## src/rtl/serial_pattern_detector_if.sv

```systemverilog
// Serial pattern detector bus.
// Groups the serial line, configuration and result signals of
// serial_pattern_detector.
//   master : front-end / control side (drives LINEA, LINEA_VLD, CFG_WE,
//            PAT_IN, MASK_IN, OVERLAP; receives U, SYNCED, MATCH_CNT, CNT_SAT)
//   slave  : detector side (the reverse directions)
interface serial_pattern_detector_if #(
  parameter int unsigned PAT_W = 4,
  parameter int unsigned CNT_W = 8
);
  logic             LINEA;
  logic             LINEA_VLD;
  logic             CFG_WE;
  logic [PAT_W-1:0] PAT_IN;
  logic [PAT_W-1:0] MASK_IN;
  logic             OVERLAP;
  logic             U;
  logic             SYNCED;
  logic [CNT_W-1:0] MATCH_CNT;
  logic             CNT_SAT;

  modport master (
    output LINEA, LINEA_VLD, CFG_WE, PAT_IN, MASK_IN, OVERLAP,
    input  U, SYNCED, MATCH_CNT, CNT_SAT
  );

  modport slave (
    input  LINEA, LINEA_VLD, CFG_WE, PAT_IN, MASK_IN, OVERLAP,
    output U, SYNCED, MATCH_CNT, CNT_SAT
  );
endinterface

```

## src/rtl/serial_pattern_detector.sv

```systemverilog
// Serial pattern detector.
// Shifts in bits of LINEA qualified by LINEA_VLD and pulses U one cycle after
// an accepted bit that completes a window matching PAT under MASK
// (MASK bit 1 = compare, 0 = don't care). PAT bit PAT_W-1 is the oldest bit.
// Ports:
//   CLOCK  rising-edge clock
//   RESET  synchronous active-high reset
//   sp     serial_pattern_detector_if.slave:
//          LINEA/LINEA_VLD serial input, CFG_WE/PAT_IN/MASK_IN reconfiguration
//          (also restarts detection), OVERLAP detection mode, U match pulse,
//          SYNCED window-full flag, MATCH_CNT/CNT_SAT saturating match count.
// Optional feature: define SPD_MATCH_CNT_EN to build the match counter;
// otherwise MATCH_CNT and CNT_SAT are tied to zero.
module serial_pattern_detector #(
  parameter int unsigned      PAT_W       = 4,
  parameter logic [PAT_W-1:0] DEFAULT_PAT = 4'b1001,
  parameter int unsigned      CNT_W       = 8
) (
  input logic                       CLOCK,
  input logic                       RESET,
  serial_pattern_detector_if.slave  sp
);

  localparam int unsigned FW = $clog2(PAT_W + 1);
  localparam logic [FW-1:0] FILL_FULL = FW'(PAT_W);

  typedef enum logic {
    FILL = 1'b0,
    HUNT = 1'b1
  } state_t;

  state_t           state_q, state_d;
  logic [PAT_W-1:0] sr_q, sr_d;
  logic [PAT_W-1:0] pat_q, pat_d;
  logic [PAT_W-1:0] mask_q, mask_d;
  logic [FW-1:0]    fill_cnt_q, fill_cnt_d;
  logic             u_q, u_d;

  logic [PAT_W-1:0] sr_n;
  logic             hit;
  logic             eval;

  always_comb begin
    state_d    = state_q;
    sr_d       = sr_q;
    pat_d      = pat_q;
    mask_d     = mask_q;
    fill_cnt_d = fill_cnt_q;
    u_d        = 1'b0;
    eval       = 1'b0;

    sr_n = (sr_q << 1) | {{(PAT_W-1){1'b0}}, sp.LINEA};
    hit  = ((sr_n ^ pat_q) & mask_q) == '0;

    if (sp.CFG_WE) begin
      pat_d      = sp.PAT_IN;
      mask_d     = sp.MASK_IN;
      sr_d       = '0;
      fill_cnt_d = '0;
      state_d    = FILL;
    end else if (sp.LINEA_VLD) begin
      sr_d = sr_n;
      unique case (state_q)
        FILL: begin
          fill_cnt_d = fill_cnt_q + FW'(1);
          // The bit that completes the window is judged like a HUNT bit, so
          // a non-overlapping hit here sends us straight back to FILL.
          if (fill_cnt_d == FILL_FULL) begin
            eval    = 1'b1;
            state_d = HUNT;
          end
        end
        HUNT: eval = 1'b1;
        default: ;
      endcase
      if (eval && hit) begin
        u_d = 1'b1;
        if (!sp.OVERLAP) begin
          fill_cnt_d = '0;
          state_d    = FILL;
        end
      end
    end
  end

  always_ff @(posedge CLOCK) begin
    if (RESET) begin
      state_q    <= FILL;
      sr_q       <= '0;
      pat_q      <= DEFAULT_PAT;
      mask_q     <= '1;
      fill_cnt_q <= '0;
      u_q        <= 1'b0;
    end else begin
      state_q    <= state_d;
      sr_q       <= sr_d;
      pat_q      <= pat_d;
      mask_q     <= mask_d;
      fill_cnt_q <= fill_cnt_d;
      u_q        <= u_d;
    end
  end

  assign sp.U      = u_q;
  assign sp.SYNCED = (state_q == HUNT);

`ifdef SPD_MATCH_CNT_EN
  logic [CNT_W-1:0] cnt_q, cnt_d;

  always_comb begin
    cnt_d = cnt_q;
    if (u_d && (cnt_q != '1)) begin
      cnt_d = cnt_q + CNT_W'(1);
    end
  end

  always_ff @(posedge CLOCK) begin
    if (RESET) begin
      cnt_q <= '0;
    end else begin
      cnt_q <= cnt_d;
    end
  end

  assign sp.MATCH_CNT = cnt_q;
  assign sp.CNT_SAT   = &cnt_q;
`else
  assign sp.MATCH_CNT = {CNT_W{1'b0}};
  assign sp.CNT_SAT   = 1'b0;
`endif

endmodule
```

## src/flat_wrapper.sv

```systemverilog
// flat-port wrapper written by rule: the top's interface ports become plain ports
module serial_pattern_detector_flat 
#(
  parameter int unsigned      PAT_W       = 4,
  parameter logic [PAT_W-1:0] DEFAULT_PAT = 4'b1001,
  parameter int unsigned      CNT_W       = 8
)
  (CLOCK, RESET, sp_LINEA, sp_LINEA_VLD, sp_CFG_WE, sp_PAT_IN, sp_MASK_IN, sp_OVERLAP, sp_U, sp_SYNCED, sp_MATCH_CNT, sp_CNT_SAT);
  serial_pattern_detector_if #(.PAT_W(PAT_W), .CNT_W(CNT_W)) sp_i ();
  input logic CLOCK;
  input logic RESET;
  input wire logic [$bits(sp_i.LINEA)-1:0] sp_LINEA;
  input wire logic [$bits(sp_i.LINEA_VLD)-1:0] sp_LINEA_VLD;
  input wire logic [$bits(sp_i.CFG_WE)-1:0] sp_CFG_WE;
  input wire logic [$bits(sp_i.PAT_IN)-1:0] sp_PAT_IN;
  input wire logic [$bits(sp_i.MASK_IN)-1:0] sp_MASK_IN;
  input wire logic [$bits(sp_i.OVERLAP)-1:0] sp_OVERLAP;
  output wire logic [$bits(sp_i.U)-1:0] sp_U;
  output wire logic [$bits(sp_i.SYNCED)-1:0] sp_SYNCED;
  output wire logic [$bits(sp_i.MATCH_CNT)-1:0] sp_MATCH_CNT;
  output wire logic [$bits(sp_i.CNT_SAT)-1:0] sp_CNT_SAT;
  assign sp_i.LINEA = sp_LINEA;
  assign sp_i.LINEA_VLD = sp_LINEA_VLD;
  assign sp_i.CFG_WE = sp_CFG_WE;
  assign sp_i.PAT_IN = sp_PAT_IN;
  assign sp_i.MASK_IN = sp_MASK_IN;
  assign sp_i.OVERLAP = sp_OVERLAP;
  assign sp_U = sp_i.U;
  assign sp_SYNCED = sp_i.SYNCED;
  assign sp_MATCH_CNT = sp_i.MATCH_CNT;
  assign sp_CNT_SAT = sp_i.CNT_SAT;
  serial_pattern_detector #(.PAT_W(PAT_W), .DEFAULT_PAT(DEFAULT_PAT), .CNT_W(CNT_W)) u_core (.CLOCK(CLOCK), .RESET(RESET), .sp(sp_i));
endmodule
```

## config.mk

```make
export PLATFORM = asap7
export DESIGN_NAME = serial_pattern_detector_flat
export DESIGN_NICKNAME = d
export VERILOG_FILES = /design/src/rtl/serial_pattern_detector_if.sv /design/src/rtl/serial_pattern_detector.sv /design/src/flat_wrapper.sv
export SDC_FILE = /design/constraint.sdc
export NUM_CORES = 1
export LEC_CHECK = 0
export ABC_AREA = 1
export BUFFER_PORTS_ARGS = -buffer_cell BUFx2_ASAP7_75t_R
export CAP_MARGIN = 10
export CORE_UTILIZATION = 50
export CORNER = BC
export CTS_CLUSTER_SIZE = 16
export DETAILED_ROUTE_END_ITERATION = 16
export GPL_ROUTABILITY_DRIVEN = 0
export PLACE_DENSITY_LB_ADDON = 0.25
export SYNTH_ARGS = -nofsm -noshare
export SYNTH_HDL_FRONTEND = slang
export SYNTH_SLANG_ARGS = --single-unit
export TNS_END_PERCENT = 5
```

## constraint.sdc

```tcl
# times in ps, capacitances in fF
create_clock -name CLOCK -period 160 [get_ports CLOCK]
set_input_delay 24 -clock CLOCK [delete_from_list [all_inputs] [get_ports CLOCK]]
set_output_delay 24 -clock CLOCK [all_outputs]
set_load 1 [all_outputs]
```

==> impl_results.rst, run 1 <==
.. list-table::
   :header-rows: 1

   * - Metric
     - Value
   * - Drt first-iter violations
     - 12
   * - Cell area after synthesis
     - 13.3 sq um
   * - Count of filler cells inserted in the layout
     - 147
   * - Worst flop-to-flop path endpoint
     - u_core.sp.U
   * - Slew @ Worst Pin
     - 38.4 ps
   * - Worst-case hold slack
     - 3.91 ps
   * - TritonCTS clock tree
     - built
   * - Post-synthesis sequential element count
     - 16
   * - Max-Cap Viols
     - 0
   * - Final Worst Setup Slack
     - 25.3 ps
   * - Die Outline Area
     - 51.1 sq um
   * - CTS max path bufs
     - 2
   * - Final cycle utilization of the critical path
     - 0.842
   * - Overall overflow remaining after global route
     - 0
   * - Hold Fails Final Rpt
     - 0
   * - Detailed Place HPWL
     - 156 microns
   * - Buffer cell driving the clock tree root
     - BUFx2_ASAP7_75t_R
   * - Post-layout instance area
     - 14.9 sq um
   * - First-pass GRT wire length
     - 323 microns
   * - Starting Density
     - 0.537
   * - Placed cell count
     - 149
   * - Number of rows created at floorplan
     - 18
   * - Setup repair after global routing missed its margin
     - false
   * - M2 wire length
     - 66 microns
   * - Worst-case vdd ir drop
     - 6.20 mV
   * - Routed wl M3
     - 81 microns
   * - Final critical delay including setup and external delays
     - 135 ps
   * - Post-CTS setup buffers
     - 0
   * - Die X
     - 7.15 microns
   * - Hold_buf cts
     - 0
   * - Vias per cell
     - 5.07
   * - Outcome
     - completed
   * - Maximum number of pins on one net before global-route repair
     - 9
   * - Growth of design area from synthesis to finish
     - 12.1%
   * - Hold path startpoint
     - sp_PAT_IN[3]
   * - DRT Wirelength
     - 178 microns
   * - Residual DRC
     - 0
   * - Setup Total Neg Slack
     - 0 ps
   * - Pre-CTS setup slack
     - 22.6 ps
   * - Overall fraction of global-route tracks in use
     - 0.0498
   * - Number of antenna repair diodes
     - 0
   * - Relative slew margins
     - 0.880
   * - Final Max Slew Viols
     - 0
   * - DR vias
     - 770
   * - Combinational group share of total power
     - 0.200
   * - Kind of capture point of the worst setup path
     - primary output
   * - Crit path launch type
     - flop
   * - R2R depth
     - 4
   * - Post-synthesis instance total
     - 101
   * - Total of warnings raised by yosys
     - 1
   * - ANT nets after route
     - 0
   * - Total cell area at the placement stage
     - 14.6 sq um
   * - Total core area
     - 24.7 sq um
   * - Pleak
     - 0.00822 uW
   * - Number of different library cells in the post-synthesis netlist
     - 24
   * - Amount of wire on M4 after detailed routing
     - 19 microns
   * - Sequential share of power
     - 0.560
   * - Data arrival time of the critical path
     - 111 ps
   * - Pwr Density
     - 19700 mW/mm^2
   * - Die Ht
     - 7.15 microns
   * - Cell-internal power
     - 207 uW
   * - Number of buffers added by the clock tree synthesis step
     - 3
   * - Worst Path Required
     - 136 ps
   * - Switch share
     - 0.293
   * - Maximum level of the CTS H-tree
     - 1
   * - CTS sink cnt
     - 16
   * - Worst Path Max Fanout
     - 4
   * - Total iterations of the first detailed-routing run
     - 2
   * - Share of cells above drive strength 1
     - 0.379
   * - Reg-to-reg slack, setup
     - 28 ps
   * - R2R Path Start
     - u_core.fill_cnt_q[0]
   * - Worst hold path depth
     - 3
   * - Portion of the post-synthesis area used by sequential elements
     - 0.352
   * - Non-Filler Instances
     - 152
   * - Part of the total power dissipated in the clock network
     - 0.241
   * - Switching power of the nets
     - 86.0 uW
   * - Avg Synthesized Cell Area
     - 0.131 sq um
   * - Highest attainable clock frequency
     - 7.43 GHz
   * - Number of top-level pins
     - 25
   * - Type of the setup path with the least slack
     - reg2out
   * - Number of nets in the layout
     - 132
   * - Worst-skew pair later-pin latency
     - 32 ps
   * - Count of final setup violators
     - 0
   * - Routed length per instance
     - 1.17 microns
   * - Number of instances resized during post-cts repair
     - 0
   * - Min-Delay Path Class
     - in2reg
   * - Clk slew on worst S/H paths
     - 20 ps
   * - Setup Skew
     - 2.27 ps
   * - Via count of the first global-routing pass
     - 799
   * - Hold Path End
     - u_core.pat_q[3]
   * - Count of buffers from port buffering
     - 15
==> kinds of logic after synthesis <==
logic type,after synthesis,synth area share
AOI/OAI and AO/OA,34,0.294
other,1,0.00330
xor gates and xnor gates,1,0.0132
buffers and inverters,27,0.146
and+or+nand+nor,22,0.191
DFF,16,0.352
==> area by class of cell <==
type                       count  area, sq um  area share
clock buffer                   3        0.219      0.0147
inverter                      14        0.656      0.0442
multi-input combinational     57         6.60       0.445
sequential                    16         4.67       0.314
tap                           36         1.05      0.0707
tie                            9        0.394      0.0265
timing repair buffer          17         1.27      0.0854
==> layout by cell type, fill, tap and decap left out, drive strengths merged, types with 3 or more instances in the layout <==
cell / n
BUF: 20
DFFHQN: 16
INV: 14
AOI21: 12
OAI21: 10
OA21: 9
TIELO: 9
NAND2: 9
NOR2: 6
AND2: 3
==> layer usage <==
| layer | share of wire | GRT usage | vias to the layer above |
|---|---|---|---|
| M3 | 0.46 | 0.0868 | 41 |
| M1 | - | - | 336 |
| M6 | 0 | 0 | 0 |
| M5 | 0.062 | 0.0270 | 0 |
| M7 | 0 | 0 | - |
| M2 | 0.37 | 0.105 | 376 |
| M4 | 0.11 | 0.0289 | 17 |
==> worst max-delay path, stage by stage (launching register included) <==
cell and delay (ps):
DFFHQNx1_ASAP7_75t_R 48, INVx2_ASAP7_75t_R 15, BUFx2_ASAP7_75t_R 16
==> cells in the mapped netlist <==
master                 n  area share
XOR2x1_ASAP7_75t_R     1       0.013
OR4x1_ASAP7_75t_R      1      0.0077
BUFx2_ASAP7_75t_R     10       0.055
DFFHQNx1_ASAP7_75t_R  16        0.35
TIELOx1_ASAP7_75t_R    1      0.0033
OA21x2_ASAP7_75t_R     9       0.069
NAND2x2_ASAP7_75t_R    2       0.022
AOI21x1_ASAP7_75t_R   12        0.11
BUFx12f_ASAP7_75t_R    1       0.020
NOR2x1_ASAP7_75t_R     2       0.013
OA211x2_ASAP7_75t_R    1      0.0088
AND2x2_ASAP7_75t_R     2       0.013
INVx2_ASAP7_75t_R      3       0.013
BUFx6f_ASAP7_75t_R     2       0.022
NOR2x2_ASAP7_75t_R     4       0.044
NAND3x1_ASAP7_75t_R    1       0.012
OR2x6_ASAP7_75t_R      1       0.013
AND4x2_ASAP7_75t_R     1      0.0088
AOI22x1_ASAP7_75t_R    1       0.011
INVx1_ASAP7_75t_R     11       0.036
OAI22x1_ASAP7_75t_R    1       0.011
AND2x4_ASAP7_75t_R     1       0.011
NAND2x1_ASAP7_75t_R    7       0.046
OAI21x1_ASAP7_75t_R   10       0.088
==> sequential cells by signal, summed over array words and instances, names as in the netlist <==
signal             cells
u_core.fill_cnt_q      3
u_core.mask_q          4
u_core.pat_q           4
u_core.sp.SYNCED       1
u_core.sp.U            1
u_core.sr_q            3
==> stage by stage <==
| stage | utilization | total power (uW) |
|---|---|---|
| floorplan | - | 226 |
| global placement | 0.593 | 228 |
| CTS | 0.602 | 295 |
| global route | 0.602 | 303 |
| detailed placement | 0.593 | 229 |
| finish | 0.602 | 293 |
==> worst max-delay path by stage <==
stage	from	endpoint	slack, ps	cells after the start
final	u_core.sp.SYNCED	sp_SYNCED	25	2
after global routing	u_core.mask_q[1]	u_core.fill_cnt_q[0]	21	7
after CTS	u_core.sp.SYNCED	sp_SYNCED	24	2
after detailed placement	u_core.fill_cnt_q[0]	u_core.sp.U	23	4
after global placement	u_core.fill_cnt_q[0]	u_core.sp.U	24	4
after floorplan	u_core.fill_cnt_q[1]	u_core.sp.U	26	4
==> power by group through the flow <==
| stage | clock, uW | sequential, uW | combinational (uW) |
|---|---|---|---|
| finish | 70.5 | 164 | 58.5 |
| global route | 77.0 | 165 | 61.7 |
| CTS | 71.7 | 164 | 58.7 |
| detailed placement | 0 | 170 | 58.6 |
| global placement | 0 | 170 | 58.4 |
| floorplan | 0 | 169 | 56.5 |
No activity file was read; power rests on OpenSTA's default activity.
==> run 2, diff against run 1 <==
ABC_AREA = 0   (was 1)
CORE_UTILIZATION = 46   (was 50)
clock period = 120 ps   (was 160 ps; I/O delays follow)
==> impl_results.rst, run 2 <==
.. list-table::
   :header-rows: 1

   * - Metric
     - Value
   * - Residual DRC
     - 0
   * - Area fraction in compound gates after synthesis
     - 0.152
   * - Launching instance or port of the critical path
     - u_core.pat_q[3]
   * - CTS max path bufs
     - 2
   * - Outcome
     - finished, violations left
   * - Final Max Slew Viols
     - 0
   * - Portion of the post-synthesis area used by sequential elements
     - 0.408
   * - Amount of wire on M4 after detailed routing
     - 12 microns
   * - Starting Density
     - 0.479
   * - Maximum level of the CTS H-tree
     - 1
   * - Data arrival time of the critical path
     - 162 ps
   * - Number of rows created at floorplan
     - 18
   * - Total core area
     - 23.9 sq um
   * - Buffer cell driving the clock tree root
     - BUFx2_ASAP7_75t_R
   * - Total power of the final layout
     - 389 uW
   * - Highest layer used for signal routing
     - M5
   * - Relative slew margins
     - 0.872
   * - Adder-cell share of the synthesized area
     - 0
   * - Number of different library cells in the post-synthesis netlist
     - 22
   * - ANT nets after route
     - 0
   * - Fraction of registers with async set/reset
     - 0
   * - Hold_buf cts
     - 0
   * - First-pass GRT wire length
     - 331 microns
   * - Setup repair after global routing missed its margin
     - true
   * - Final Worst Setup Slack
     - -17.5 ps
   * - Routed wl M3
     - 86 microns
   * - Number of top-level pins
     - 25
   * - Worst-case hold slack
     - 4.53 ps
   * - Setup Skew
     - 1.79 ps
   * - Vias per cell
     - 4.94
   * - DRT Wirelength
     - 183 microns
   * - Via count of the first global-routing pass
     - 846
   * - Post-synthesis sequential element count
     - 16
   * - Min-Delay Path Class
     - in2reg
   * - Die X
     - 6.98 microns
   * - Worst-case vdd ir drop
     - 8.07 mV
   * - Clk slew on worst S/H paths
     - 20 ps
   * - Setup Total Neg Slack
     - -66.3 ps
   * - Worst Path Required
     - 145 ps
   * - Total iterations of the first detailed-routing run
     - 2
   * - Most used flip-flop cell after synthesis
     - DFFHQNx1_ASAP7_75t_R
   * - Hold Fails Final Rpt
     - 0
   * - Crit path launch type
     - flop
   * - TritonCTS clock tree
     - built
   * - Most frequent standard cell in the layout excluding fill and tap cells
     - BUFx3_ASAP7_75t_R
   * - Number of buffers added by the clock tree synthesis step
     - 3
   * - DR vias
     - 791
   * - Max-Cap Viols
     - 0
   * - Non-Filler Instances
     - 160
   * - Post-synthesis instance total
     - 89
   * - CTS sink cnt
     - 16
   * - Cell area after synthesis
     - 11.4 sq um
   * - Routed length per instance
     - 1.14 microns
   * - Failing checks
     - setup timing
   * - Main combinational cell family by area after synthesis
     - simple AND/OR/NAND/NOR gates
   * - Pleak
     - 0.00999 uW
   * - Share of cells above drive strength 1
     - 0.516
   * - R2R Path Start
     - u_core.pat_q[3]
   * - Number of nets in the layout
     - 140
   * - Die Outline Area
     - 48.8 sq um
   * - Drt first-iter violations
     - 4
   * - Pwr Density
     - 25600 mW/mm^2
   * - Kind of capture point of the worst setup path
     - flop
   * - Most common cell in the netlist
     - DFFHQNx1_ASAP7_75t_R
   * - Overall overflow remaining after global route
     - 0
   * - Placed cell count
     - 154
   * - Growth of design area from synthesis to finish
     - 32.8%
   * - Pre-CTS setup slack
     - -21.6 ps
   * - Overall fraction of global-route tracks in use
     - 0.0528
   * - Highest-count cells in the layout ignoring fill and taps
     - BUFx3_ASAP7_75t_R (20), BUFx2_ASAP7_75t_R (17), DFFHQNx1_ASAP7_75t_R (16)
   * - Highest attainable clock frequency
     - 7.27 GHz
   * - Worst Path Max Fanout
     - 3
   * - Count of buffers from port buffering
     - 15
   * - Final cycle utilization of the critical path
     - 1.15
   * - Count of final setup violators
     - 6
   * - Hold path startpoint
     - sp_PAT_IN[1]
   * - Maximum number of pins on one net before global-route repair
     - 11
   * - Fraction of synthesized cell area in xor and xnor cells
     - 0.0855
   * - Simple-gate share of the synthesized area
     - 0.249
   * - Total of warnings raised by yosys
     - 1
   * - Number of antenna repair diodes
     - 0
   * - Avg Synthesized Cell Area
     - 0.128 sq um
   * - Top cell type by total area after synthesis
     - DFFHQNx1_ASAP7_75t_R
   * - Final critical delay including setup and external delays
     - 138 ps
   * - M2 wire length
     - 67 microns
   * - Area fraction of the dominant cell type after synthesis
     - 0.408
   * - Slew @ Worst Pin
     - 40.8 ps
   * - Detailed Place HPWL
     - 154 microns
   * - Largest cells by area after synthesis
     - DFFHQNx1_ASAP7_75t_R (41%), NAND2x1_ASAP7_75t_R (9.2%), BUFx2_ASAP7_75t_R (7.0%), OR2x2_ASAP7_75t_R (6.9%), OA211x2_ASAP7_75t_R (5.1%)
   * - Type of the setup path with the least slack
     - reg2reg
   * - Registers with the most flip-flops
     - u_core.mask_q (4), u_core.pat_q (4)
   * - Worst-skew pair later-pin latency
     - 32 ps
   * - Die Ht
     - 6.98 microns
   * - Most instantiated cells after synthesis
     - DFFHQNx1_ASAP7_75t_R (16), NAND2x1_ASAP7_75t_R (12), BUFx2_ASAP7_75t_R (11)
[run 2: cell count changes in the layout (fill, tap and decap cells not counted), sizes merged, moves of 4 or more]
cell,change
AO21,+6
INV,-6
OA21,-8
OR2,+8
AOI21,-12
BUF,+18
OAI21,-8
OA211,+4
XNOR2,+4
[run 2: worst paths after layout]
path                          end  slack (ps)  depth (start not counted)
max          u_core.fill_cnt_q[1]         -18                          4
min reg2reg      u_core.mask_q[2]          48                          2
max reg2reg  u_core.fill_cnt_q[1]         -18                          4
min               u_core.pat_q[1]           5                          2
[run 2: final cells by class]
class / count / area (sq um)
multi-input cells: 53 / 5.55
fillers: 149 / 8.70
repair buffers: 35 / 2.92
inverters: 8 / 0.379
flip-flops and latches: 16 / 4.67
clock buffers: 3 / 0.219
well taps: 36 / 1.05
tie cells: 9 / 0.394
[run 2: cells by family after synthesis]
group	Yosys count
AND/OR/NAND/NOR	31
buffers and inverters	19
AO/OA/AOI/OAI	16
flip-flops	16
XOR/XNOR	6
other	1
[run 2: critical path: stages, from the launching register on]
cell	delay, ps
DFFHQNx1_ASAP7_75t_R	43
XNOR2x2_ASAP7_75t_R	27
OAI22x1_ASAP7_75t_R	13
OR5x1_ASAP7_75t_R	22
AND4x2_ASAP7_75t_R	25
[run 2: report_power, final]
| part | internal [uW] | leakage, uW | switching, uW | total (uW) |
|---|---|---|---|---|
| Combinational | 45.9 | 0.00742 | 32.6 | 78.5 |
| Sequential | 209 | 0.00243 | 6.43 | 215 |
| Clock | 34.2 | 0.000130 | 61.5 | 95.7 |
| Total | 289 | 0.00999 | 101 | 389 |
[run 2: timing repair]
item | in CTS | in global routing
resized for setup | 2 | 0
setup buffers | 3 | 0
pin swaps | 7 | 0
setup endpoints to repair | 6 | 6
[run 2: through the flow]
| stage | area, sq um | utilization |
|---|---|---|
| final | 15.2 | 0.636 |
| after floorplan | 11.8 | - |
| after detailed placement | 14.7 | 0.614 |
| after CTS | 15.2 | 0.636 |
| after global routing | 15.2 | 0.636 |
| after global placement | 14.7 | 0.614 |
[run 2: routing by layer]
layer / vias to the layer above / global-route usage
M7: - / 0
M6: 0 / 0
M5: 0 / 0.0413
M4: 17 / 0.0160
M3: 38 / 0.104
M2: 395 / 0.0989
M1: 341 / -
==> run 3, diff against run 2 <==
CORE_ASPECT_RATIO = 1.75   (was default)
CORE_UTILIZATION = 24   (was 46)
==> impl_results.rst, run 3 (synthesis gave the netlist of run 2 again) <==
.. list-table::
   :header-rows: 1

   * - Metric
     - Value
   * - Die Ht
     - 11.1 microns
   * - Total power of the final layout
     - 414 uW
   * - Relative slew margins
     - 0.881
   * - R2R depth
     - 4
   * - Outcome
     - finished, violations left
   * - Final Max Slew Viols
     - 0
   * - Total cell area at the placement stage
     - 15.8 sq um
   * - Vias per cell
     - 4.01
   * - ANT nets after route
     - 0
   * - Most frequent standard cell in the layout excluding fill and tap cells
     - BUFx3_ASAP7_75t_R
   * - Starting Density
     - 0.247
   * - R2R Path Start
     - u_core.pat_q[0]
   * - Sequential share of power
     - 0.518
   * - Crit path launch type
     - flop
   * - Count of final setup violators
     - 6
   * - Placed cell count
     - 188
   * - Maximum level of the CTS H-tree
     - 1
   * - DRT Wirelength
     - 187 microns
   * - Setup repair after global routing missed its margin
     - true
   * - Worst Path Required
     - 153 ps
   * - Switch share
     - 0.256
   * - Finished Core Util
     - 0.351
   * - Worst flop-to-flop path endpoint
     - u_core.fill_cnt_q[2]
   * - Worst-skew pair later-pin latency
     - 33 ps
   * - DR vias
     - 769
   * - Die Outline Area
     - 80.3 sq um
   * - Routed length per instance
     - 0.974 microns
   * - Drt first-iter violations
     - 18
   * - Final cycle utilization of the critical path
     - 1.14
   * - Clk slew on worst S/H paths
     - 22 ps
   * - First-pass GRT wire length
     - 324 microns
   * - Registers with the most flip-flops
     - u_core.mask_q (4), u_core.pat_q (4)
   * - Max-Cap Viols
     - 0
   * - Worst-case hold slack
     - 2.48 ps
   * - CTS sink cnt
     - 16
   * - Reg-to-reg slack, setup
     - -16 ps
   * - Post-layout instance area
     - 16.2 sq um
   * - Detailed Place HPWL
     - 163 microns
   * - Number of buffers added by the clock tree synthesis step
     - 3
   * - Number of top-level pins
     - 25
   * - Final critical delay including setup and external delays
     - 136 ps
   * - Slew @ Worst Pin
     - 38.1 ps
   * - Failing checks
     - setup timing
   * - Maximum number of pins on one net before global-route repair
     - 10
   * - Setup Skew
     - 2.29 ps
   * - Total core area
     - 46.2 sq um
   * - Number of rows created at floorplan
     - 33
   * - TritonCTS clock tree
     - built
   * - Overall fraction of global-route tracks in use
     - 0.0318
   * - Final Worst Setup Slack
     - -16.4 ps
   * - Worst-case vdd ir drop
     - 5.96 mV
   * - Highest attainable clock frequency
     - 7.33 GHz
   * - Pwr Density
     - 25500 mW/mm^2
   * - Total iterations of the first detailed-routing run
     - 2
   * - Crit path largest cell delay
     - 43 ps
   * - Part of the total power dissipated in the clock network
     - 0.294
   * - Hold Path End
     - u_core.pat_q[1]
   * - Pleak
     - 0.0101 uW
   * - Number of nets in the layout
     - 141
   * - Switching power of the nets
     - 106 uW
   * - Cell-internal power
     - 308 uW
   * - Overall overflow remaining after global route
     - 0
   * - Min-Delay Path Class
     - in2reg
   * - Cell breakdown of the critical path
     - XOR2x2 > OAI22x1 > OR5x1 > AND3x2
   * - Post-CTS setup buffers
     - 0
   * - Via count of the first global-routing pass
     - 792
   * - Data arrival time of the critical path
     - 169 ps
   * - Hold path startpoint
     - sp_PAT_IN[1]
   * - Kind of capture point of the worst setup path
     - flop
   * - Buffer cell driving the clock tree root
     - BUFx2_ASAP7_75t_R
   * - Non-Filler Instances
     - 192
   * - Combinational group share of total power
     - 0.188
   * - Share of cells above drive strength 1
     - 0.524
   * - Worst hold path depth
     - 2
   * - Residual DRC
     - 0
   * - Growth of design area from synthesis to finish
     - 41.7%
   * - Worst Path Max Fanout
     - 3
   * - Count of buffers from port buffering
     - 15
   * - Number of antenna repair diodes
     - 0
   * - CTS max path bufs
     - 2
   * - Die X
     - 7.22 microns
   * - Hold Fails Final Rpt
     - 0
   * - Type of the setup path with the least slack
     - reg2reg
   * - Crit-path slowest cell
     - DFFHQNx1_ASAP7_75t_R
   * - Highest-count cells in the layout ignoring fill and taps
     - BUFx3_ASAP7_75t_R (22), BUFx2_ASAP7_75t_R (17), DFFHQNx1_ASAP7_75t_R (16)
-- run 3: through the flow --
stage / setup WS (ps) / TNS (ps)
floorplan: -20.0 / -73.8
detailed placement: -20.8 / -80.1
global route: -19.5 / -97.8
CTS: -17.5 / -74.4
finish: -16.4 / -76.2
global placement: -19.5 / -75.9
-- run 3: timing repair --
item / in CTS / in global routing
pin swaps: 3 / 4
setup endpoints to repair: 6 / 6
resized for setup: 2 / 0
hold buffers: 0 / 0
-- run 3: how the worst max path moves through the flow --
stage                                 to  slack (ps)             from
global route        u_core.fill_cnt_q[2]         -20  u_core.pat_q[0]
CTS                 u_core.fill_cnt_q[1]         -17  u_core.pat_q[2]
finish              u_core.fill_cnt_q[2]         -16  u_core.pat_q[0]
floorplan           u_core.fill_cnt_q[1]         -20  u_core.pat_q[3]
global placement    u_core.fill_cnt_q[1]         -20  u_core.pat_q[3]
detailed placement  u_core.fill_cnt_q[1]         -21  u_core.pat_q[3]
-- run 3: power by group through the flow --
stage               logic (uW)  clock network [uW]  registers, uW
global route              81.9                 129            215
detailed placement        78.0                   0            222
floorplan                 52.1                   0            223
CTS                       78.2                 124            215
global placement          77.7                   0            222
finish                    77.8                 122            214
-- run 3: layout make-up --
class                           instances  area (sq um)
Tap cell                               66          1.92
Tie cell                                9         0.394
Clock buffer                            4         0.335
Sequential cell                        16          4.67
Fill cell                             255          30.0
Multi-Input combinational cell         53          5.55
Timing Repair Buffer                   36          2.95
Inverter                                8         0.379
-- run 3: layer usage --
| layer | vias to the layer above | share of wire | routed length (microns) | track usage |
|---|---|---|---|---|
| M1 | 345 | - | - | - |
| M2 | 378 | 0.34 | 64 | 0.0537 |
| M3 | 32 | 0.51 | 96 | 0.0654 |
| M4 | 14 | 0.091 | 17 | 0.0212 |
| M5 | 0 | 0.048 | 9 | 0.0154 |
| M6 | 0 | 0 | 0 | 0 |
| M7 | - | 0 | 0 | 0 |
-- run 3: worst max-delay path, delay by kind of cell, from the launching register on --
family	cells	cell delay, ps
xor+xnor	1	28
flops	1	43
simple gates	2	53
compound gates	1	11
